**config.mk**
```make
export PLATFORM = ihp-sg13g2
export DESIGN_NAME = checked_fifo
export DESIGN_NICKNAME = d
export VERILOG_FILES = /design/src/rtl/checked_fifo_pkg.sv /design/src/rtl/checked_fifo_mem.sv /design/src/rtl/checked_fifo.sv
export SDC_FILE = /design/constraint.sdc
export NUM_CORES = 1
export LEC_CHECK = 0
export BUFFER_PORTS_ARGS = -buffer_cell sg13g2_buf_2
export CORE_AREA = 18 18 166 169
export DETAILED_ROUTE_END_ITERATION = 10
export DIE_AREA = 0 0 184 187
export PLACE_DENSITY = 0.79
export SYNTH_ARGS = -nofsm -noshare
export SYNTH_HDL_FRONTEND = slang
export SYNTH_SLANG_ARGS = --single-unit
export TNS_END_PERCENT = 50
```
**constraint.sdc**
```tcl
create_clock -name clk -period 2.4 [get_ports clk]
set_input_delay 0.36 -clock clk [delete_from_list [all_inputs] [get_ports clk]]
set_output_delay 0.36 -clock clk [all_outputs]
set_load 0.03 [all_outputs]
```
**src/rtl/checked_fifo_pkg.sv**
```systemverilog
`default_nettype none
// ============================================================================
// Module      : checked_fifo_pkg
// Description : Shared types and helpers for the parity-checked FIFO.
//               - parity_mode_e : selects even or odd parity.
//               - calc_parity   : XOR-reduces the low 'width' bits of a word.
// Revision    : 1.0 - initial release
// ============================================================================
package checked_fifo_pkg;

    typedef enum logic {
        EVEN = 1'b0,
        ODD  = 1'b1
    } parity_mode_e;

    // Widest word calc_parity can fold; callers zero-extend into this width.
    localparam int PAR_MAX_W = 256;

    // XOR of bits [width-1:0]. Zero-extension does not change the result,
    // so any word up to PAR_MAX_W bits can share this one function.
    function automatic logic calc_parity(
        input logic [PAR_MAX_W-1:0] data,
        input int unsigned          width
    );
        logic p;
        p = 1'b0;
        for (int unsigned i = 0; i < PAR_MAX_W; i++) begin
            if (i < width) begin
                p = p ^ data[i];
            end
        end
        return p;
    endfunction

endpackage : checked_fifo_pkg
`default_nettype wire

```
**src/rtl/checked_fifo_mem.sv**
```systemverilog
`default_nettype none
// ============================================================================
// Module      : checked_fifo_mem
// Description : DEPTH x WIDTH storage array, one synchronous write port and
//               one asynchronous (combinational) read port. Not reset.
// Ports       : clk        - write clock, rising edge
//               wr_en_i    - write enable
//               wr_addr_i  - write address
//               wr_data_i  - write data
//               rd_addr_i  - read address
//               rd_data_o  - read data, combinational from the array
// Revision    : 1.0 - initial release
// ============================================================================
module checked_fifo_mem #(
    parameter int WIDTH = 33,
    parameter int DEPTH = 4,
    parameter int AW    = 2
) (
    input  logic             clk,
    input  logic             wr_en_i,
    input  logic [AW-1:0]    wr_addr_i,
    input  logic [WIDTH-1:0] wr_data_i,
    input  logic [AW-1:0]    rd_addr_i,
    output logic [WIDTH-1:0] rd_data_o
);

    logic [WIDTH-1:0] mem_q [DEPTH];

    always_ff @(posedge clk) begin
        if (wr_en_i) begin
            mem_q[wr_addr_i] <= wr_data_i;
        end
    end

    assign rd_data_o = mem_q[rd_addr_i];

endmodule : checked_fifo_mem
`default_nettype wire

```
**src/rtl/checked_fifo.sv**
```systemverilog
`default_nettype none
// ============================================================================
// Module      : checked_fifo
// Description : First-word fall-through FIFO with per-entry parity checking.
//               Corrupt head entries are either silently discarded (DROP_ERR=1)
//               or delivered with pop_err_o raised (DROP_ERR=0); either way a
//               saturating error counter records them.
// Ports       : clk, rst_n       - clock / asynchronous active-low reset
//               push_data_i      - payload, MSB is producer parity
//               push_valid_i     - producer offers data
//               push_grant_o     - FIFO has room
//               pop_grant_i      - consumer takes head
//               pop_data_o       - head entry
//               pop_valid_o      - head entry deliverable
//               pop_err_o        - head entry corrupt (flag mode only)
//               level_o          - occupancy
//               almost_full_o    - level_o >= AF_THRESH
//               almost_empty_o   - level_o <= AE_THRESH
//               err_cnt_o        - saturating parity error count
//               err_clr_i        - synchronous clear of err_cnt_o
// Revision    : 1.0 - initial release
// ============================================================================
module checked_fifo
    import checked_fifo_pkg::*;
#(
    parameter int DATA_WIDTH = 32,
    parameter int FIFO_DEPTH = 4,
    parameter int EVEN_ODD   = 0,
    parameter int PARITY_BIT = 1,
    parameter int DROP_ERR   = 1,
    parameter int AF_THRESH  = FIFO_DEPTH - 1,
    parameter int AE_THRESH  = 1,
    parameter int ERR_W      = 8,
    localparam int LW        = $clog2(FIFO_DEPTH + 1)
) (
    input  logic                  clk,
    input  logic                  rst_n,
    input  logic [DATA_WIDTH:0]   push_data_i,
    input  logic                  push_valid_i,
    output logic                  push_grant_o,
    input  logic                  pop_grant_i,
    output logic [DATA_WIDTH:0]   pop_data_o,
    output logic                  pop_valid_o,
    output logic                  pop_err_o,
    output logic [LW-1:0]         level_o,
    output logic                  almost_full_o,
    output logic                  almost_empty_o,
    output logic [ERR_W-1:0]      err_cnt_o,
    input  logic                  err_clr_i
);

    localparam int           EW      = DATA_WIDTH + 1;
    localparam int           PW      = $clog2(FIFO_DEPTH);
    localparam parity_mode_e MODE    = (EVEN_ODD != 0) ? ODD : EVEN;
    localparam bit           PAR_EN  = (PARITY_BIT != 0);
    localparam bit           DROP    = (DROP_ERR != 0);

    logic [PW-1:0]    wr_ptr_q, wr_ptr_d;
    logic [PW-1:0]    rd_ptr_q, rd_ptr_d;
    logic [LW-1:0]    level_q, level_d;
    logic [ERR_W-1:0] err_cnt_q, err_cnt_d;

    logic [EW-1:0]    head;
    logic             not_empty;
    logic             corrupt;
    logic             push_fire;
    logic             pop_fire;
    logic             discard;
    logic             head_adv;
    logic             err_inc;

    // Pointers wrap explicitly so non-power-of-two depths work.
    function automatic logic [PW-1:0] ptr_next(input logic [PW-1:0] p);
        return (p == PW'(FIFO_DEPTH - 1)) ? '0 : p + PW'(1);
    endfunction

    checked_fifo_mem #(
        .WIDTH (EW),
        .DEPTH (FIFO_DEPTH),
        .AW    (PW)
    ) u_mem (
        .clk       (clk),
        .wr_en_i   (push_fire),
        .wr_addr_i (wr_ptr_q),
        .wr_data_i (push_data_i),
        .rd_addr_i (rd_ptr_q),
        .rd_data_o (head)
    );

    always_comb begin
        not_empty = (level_q != '0);
        corrupt   = PAR_EN &&
                    (calc_parity(PAR_MAX_W'(head), EW) != logic'(MODE));
        push_fire = push_valid_i && (level_q != LW'(FIFO_DEPTH));
        pop_fire  = not_empty && !(corrupt && DROP) && pop_grant_i;
        // A corrupt head in drop mode leaves on its own, no grant needed.
        discard   = not_empty && corrupt && DROP;
        head_adv  = pop_fire || discard;
        // In drop mode pop_fire never carries a corrupt entry, so this covers
        // both discards and flagged pops.
        err_inc   = head_adv && corrupt;

        wr_ptr_d  = push_fire ? ptr_next(wr_ptr_q) : wr_ptr_q;
        rd_ptr_d  = head_adv  ? ptr_next(rd_ptr_q) : rd_ptr_q;

        level_d   = level_q;
        if (push_fire && !head_adv) begin
            level_d = level_q + LW'(1);
        end else if (!push_fire && head_adv) begin
            level_d = level_q - LW'(1);
        end

        err_cnt_d = err_cnt_q;
        if (err_clr_i) begin
            err_cnt_d = '0;
        end else if (err_inc && (err_cnt_q != '1)) begin
            err_cnt_d = err_cnt_q + ERR_W'(1);
        end
    end

    always_ff @(posedge clk or negedge rst_n) begin
        if (!rst_n) begin
            wr_ptr_q  <= '0;
            rd_ptr_q  <= '0;
            level_q   <= '0;
            err_cnt_q <= '0;
        end else begin
            wr_ptr_q  <= wr_ptr_d;
            rd_ptr_q  <= rd_ptr_d;
            level_q   <= level_d;
            err_cnt_q <= err_cnt_d;
        end
    end

    assign push_grant_o   = (level_q != LW'(FIFO_DEPTH));
    assign pop_data_o     = head;
    assign pop_valid_o    = not_empty && !(corrupt && DROP);
    assign pop_err_o      = !DROP && corrupt && not_empty;
    assign level_o        = level_q;
    assign almost_full_o  = (32'(level_q) >= AF_THRESH);
    assign almost_empty_o = (32'(level_q) <= AE_THRESH);
    assign err_cnt_o      = err_cnt_q;

endmodule : checked_fifo
`default_nettype wire
```
==> qor.csv <==
metric;value;unit
worst_path_max_delay_cell;mux4_1;
die_area;34400;um2
cpPeakStageDelay;0.26;ns
cp-endpoint;pop_valid_o;
metal2Wirelength;12200;um
io_pins;87;
cap_violations;0;
design_area;15900;um2
yosysSeqAreaShare;57.5;%
r2r_setup_slack;0.22;ns
dp.cells;673;
clockBufferDepth;3;
worst_slack;-0.0889;ns
cp-start-kind;flop;
cts_tree;built;
hp-start;err_clr_i;
netlist_instances;451;
violations;max-fanout violations, negative setup slack;
cts_max_level;5;
synth_common_cells;dfrbpq_1, mux2_1, mux4_1, xnor2_1, buf_1;
hold_path_class;primary input to flop;
cp_max_fo;6;
final_nets;769;
clk_pin_slew;0.03;ns
dp_hpwl;16000;um
cp.arrival;2.13;ns
fin_cells;742;
wl_metal4;257;um
place_congestion;0.502;
placed_area;14200;um2
crit_type;flop to primary output;
yosys_warnings;1;
tightestPinTransition;0.556;ns
synth_area_leader_cell;dfrbpq_1;
reg2reg_depth;11;
vias;4138;
finalSetupTns;-0.0889;ns
max_clock_freq;402;MHz
synth_top_area_share;57.5;%
cts.sinks;147;
slew_headroom;77.8;%
ys_seq_elements;147;
status;finished, violations left;
synth_cell_types;34;
vias_per_cell;5.58;
grt_pass1_wl;33000;um
finalCriticalPeriod;2.49;ns
wirelength;21500;um
avgSynthCellArea;27.8;um2
ant_nets;0;
critical_path_required;2.04;ns
first_iter_violations;168;
grt_usage;8.64;%
fin_crit_sh;104;%
rsz0062_at_grt;yes;
syn2layout_area_growth;26.8;%
critPathMostFrequentCell;xnor2_1;
drc;0;
critPathLaunch;rd_ptr_q[0];
path_cells;buf_8, mux4_1, xnor2_1, xnor2_1, xnor2_1, xnor2_1, xnor2_1, xnor2_1, nor2b_1, buf_2;
portBuffers;85;
r2r-start;rd_ptr_q[0];
grt_max_degree;17;
drtPass1Iterations;4;
setup_viol_count_final;1;
num_rows;39;
crit_path_end_kind;primary output;
fanout_violations;1;
initial_utilization;57.7;%
drv_slew;0;
dr_wl_metal3;9010;um
numCtsBuffers;49;
die_w;184;um
worstReg2RegEnd;rd_ptr_q[1];
num_tap_cells;0;
num_antenna_cells;0;
clkLatencyLatePin;0.37;ns
clock_skew;0.00558;ns
hold_viol_final;0;
grt_overflow;0;
first_global_vias;4712;
drive_gt1_share;21.7;%
route.detailed.wl_per_inst;29.0;um
antenna_found_initial;0;
synth.most_common_cell;dfrbpq_1;
cts_root_buf;buf_8;
synthTopCellsByArea;dfrbpq_1, mux2_1, mux4_1;
synth_flop_cell;dfrbpq_1;
coreArea;21700;um2
synth_area;12500;um2
die_y;187;um
-- layout by cell type, fill, tap and decap left out, types with 2 or more instances in the layout --
cell and count:
buf_8 37, or3_2 6, nor3_1 4, inv_1 18, buf_2 94, and4_1 2
a21oi_1 8, xnor2_1 33, buf_16 18, nand2_1 5, mux2_1 134, dfrbpq_1 146
mux4_1 33, nor2b_1 3, buf_4 2, nor2_1 7, and2_1 3, o21ai_1 9
buf_1 27, nand3_1 4, tiehi 132, xor2_1 4
-- how the worst min path moves through the flow --
stage                   end  slack, ns  depth (start not counted)
2_1_floorplan   wr_ptr_q[1]       0.28                          1
3_3_place_gp   err_cnt_o[7]       0.29                          2
3_5_place_dp    wr_ptr_q[1]       0.30                          1
4_1_cts        err_cnt_o[7]       0.09                          2
5_1_grt        err_cnt_o[7]       0.08                          2
6_report       err_cnt_o[7]       0.11                          2
-- what timing repair did --
item,CTS,global route
hold buffers,0,0
setup endpoints to repair,1,1
gates resized for setup,10,0
pin swaps,13,2
setup buffers,6,1
-- registers in the layout, indices dropped and copies added, names as in the netlist --
signal / flops
err_cnt_o: 8
level_o: 3
rd_ptr_q: 2
u_mem.mem_q: 132
wr_ptr_q: 2
-- final cells by class --
| type | count | area [um2] |
|---|---|---|
| clock buffers | 49 | 1500 |
| clock inverters | 13 | 70.8 |
| fillers | 860 | 5840 |
| inverters | 5 | 27.2 |
| multi-input cells | 266 | 4850 |
| flip-flops and latches | 147 | 7200 |
| tie cells | 133 | 965 |
| repair buffers | 129 | 1260 |
-- kinds of logic after synthesis --
group | share of synthesized area, %
buffers and inverters | 3.71
xor gates and xnor gates | 4.29
DFF | 57.5
and+or+nand+nor | 3.27
other | 0.116
muxes | 29.6
AOI/OAI and AO/OA | 1.56
-- layer usage --
metal | share of wire, % | vias to the layer above | global-route usage (%)
Metal3 | 42 | 47 | 13.2
Metal1 | - | 2235 | -
Metal4 | 1.2 | 0 | 0.120
Metal5 | 0 | - | 0
Metal2 | 57 | 1856 | 22.3
-- critical path, delay by kind of cell, from the launching register on --
family | cells | cell delay, ns
flip-flops | 1 | 0.24
XOR/XNOR | 6 | 0.88
multiplexers | 1 | 0.26
AND/OR/NAND/NOR | 1 | 0.13
buffers and inverters | 2 | 0.24
-- metrics by stage --
stage	worst slack (ns)	util [%]	hold WS (ns)
detailed placement	0.0141	65.3	0.299
finish	-0.0889	73.1	0.113
floorplan	0.151	-	0.282
global route	-0.276	73.1	0.0842
global placement	0.0334	65.3	0.294
CTS	-0.149	73.1	0.0940
Power is not shown: default switching activity piles up to over one toggle a cycle in this logic, so the estimate is an artifact.
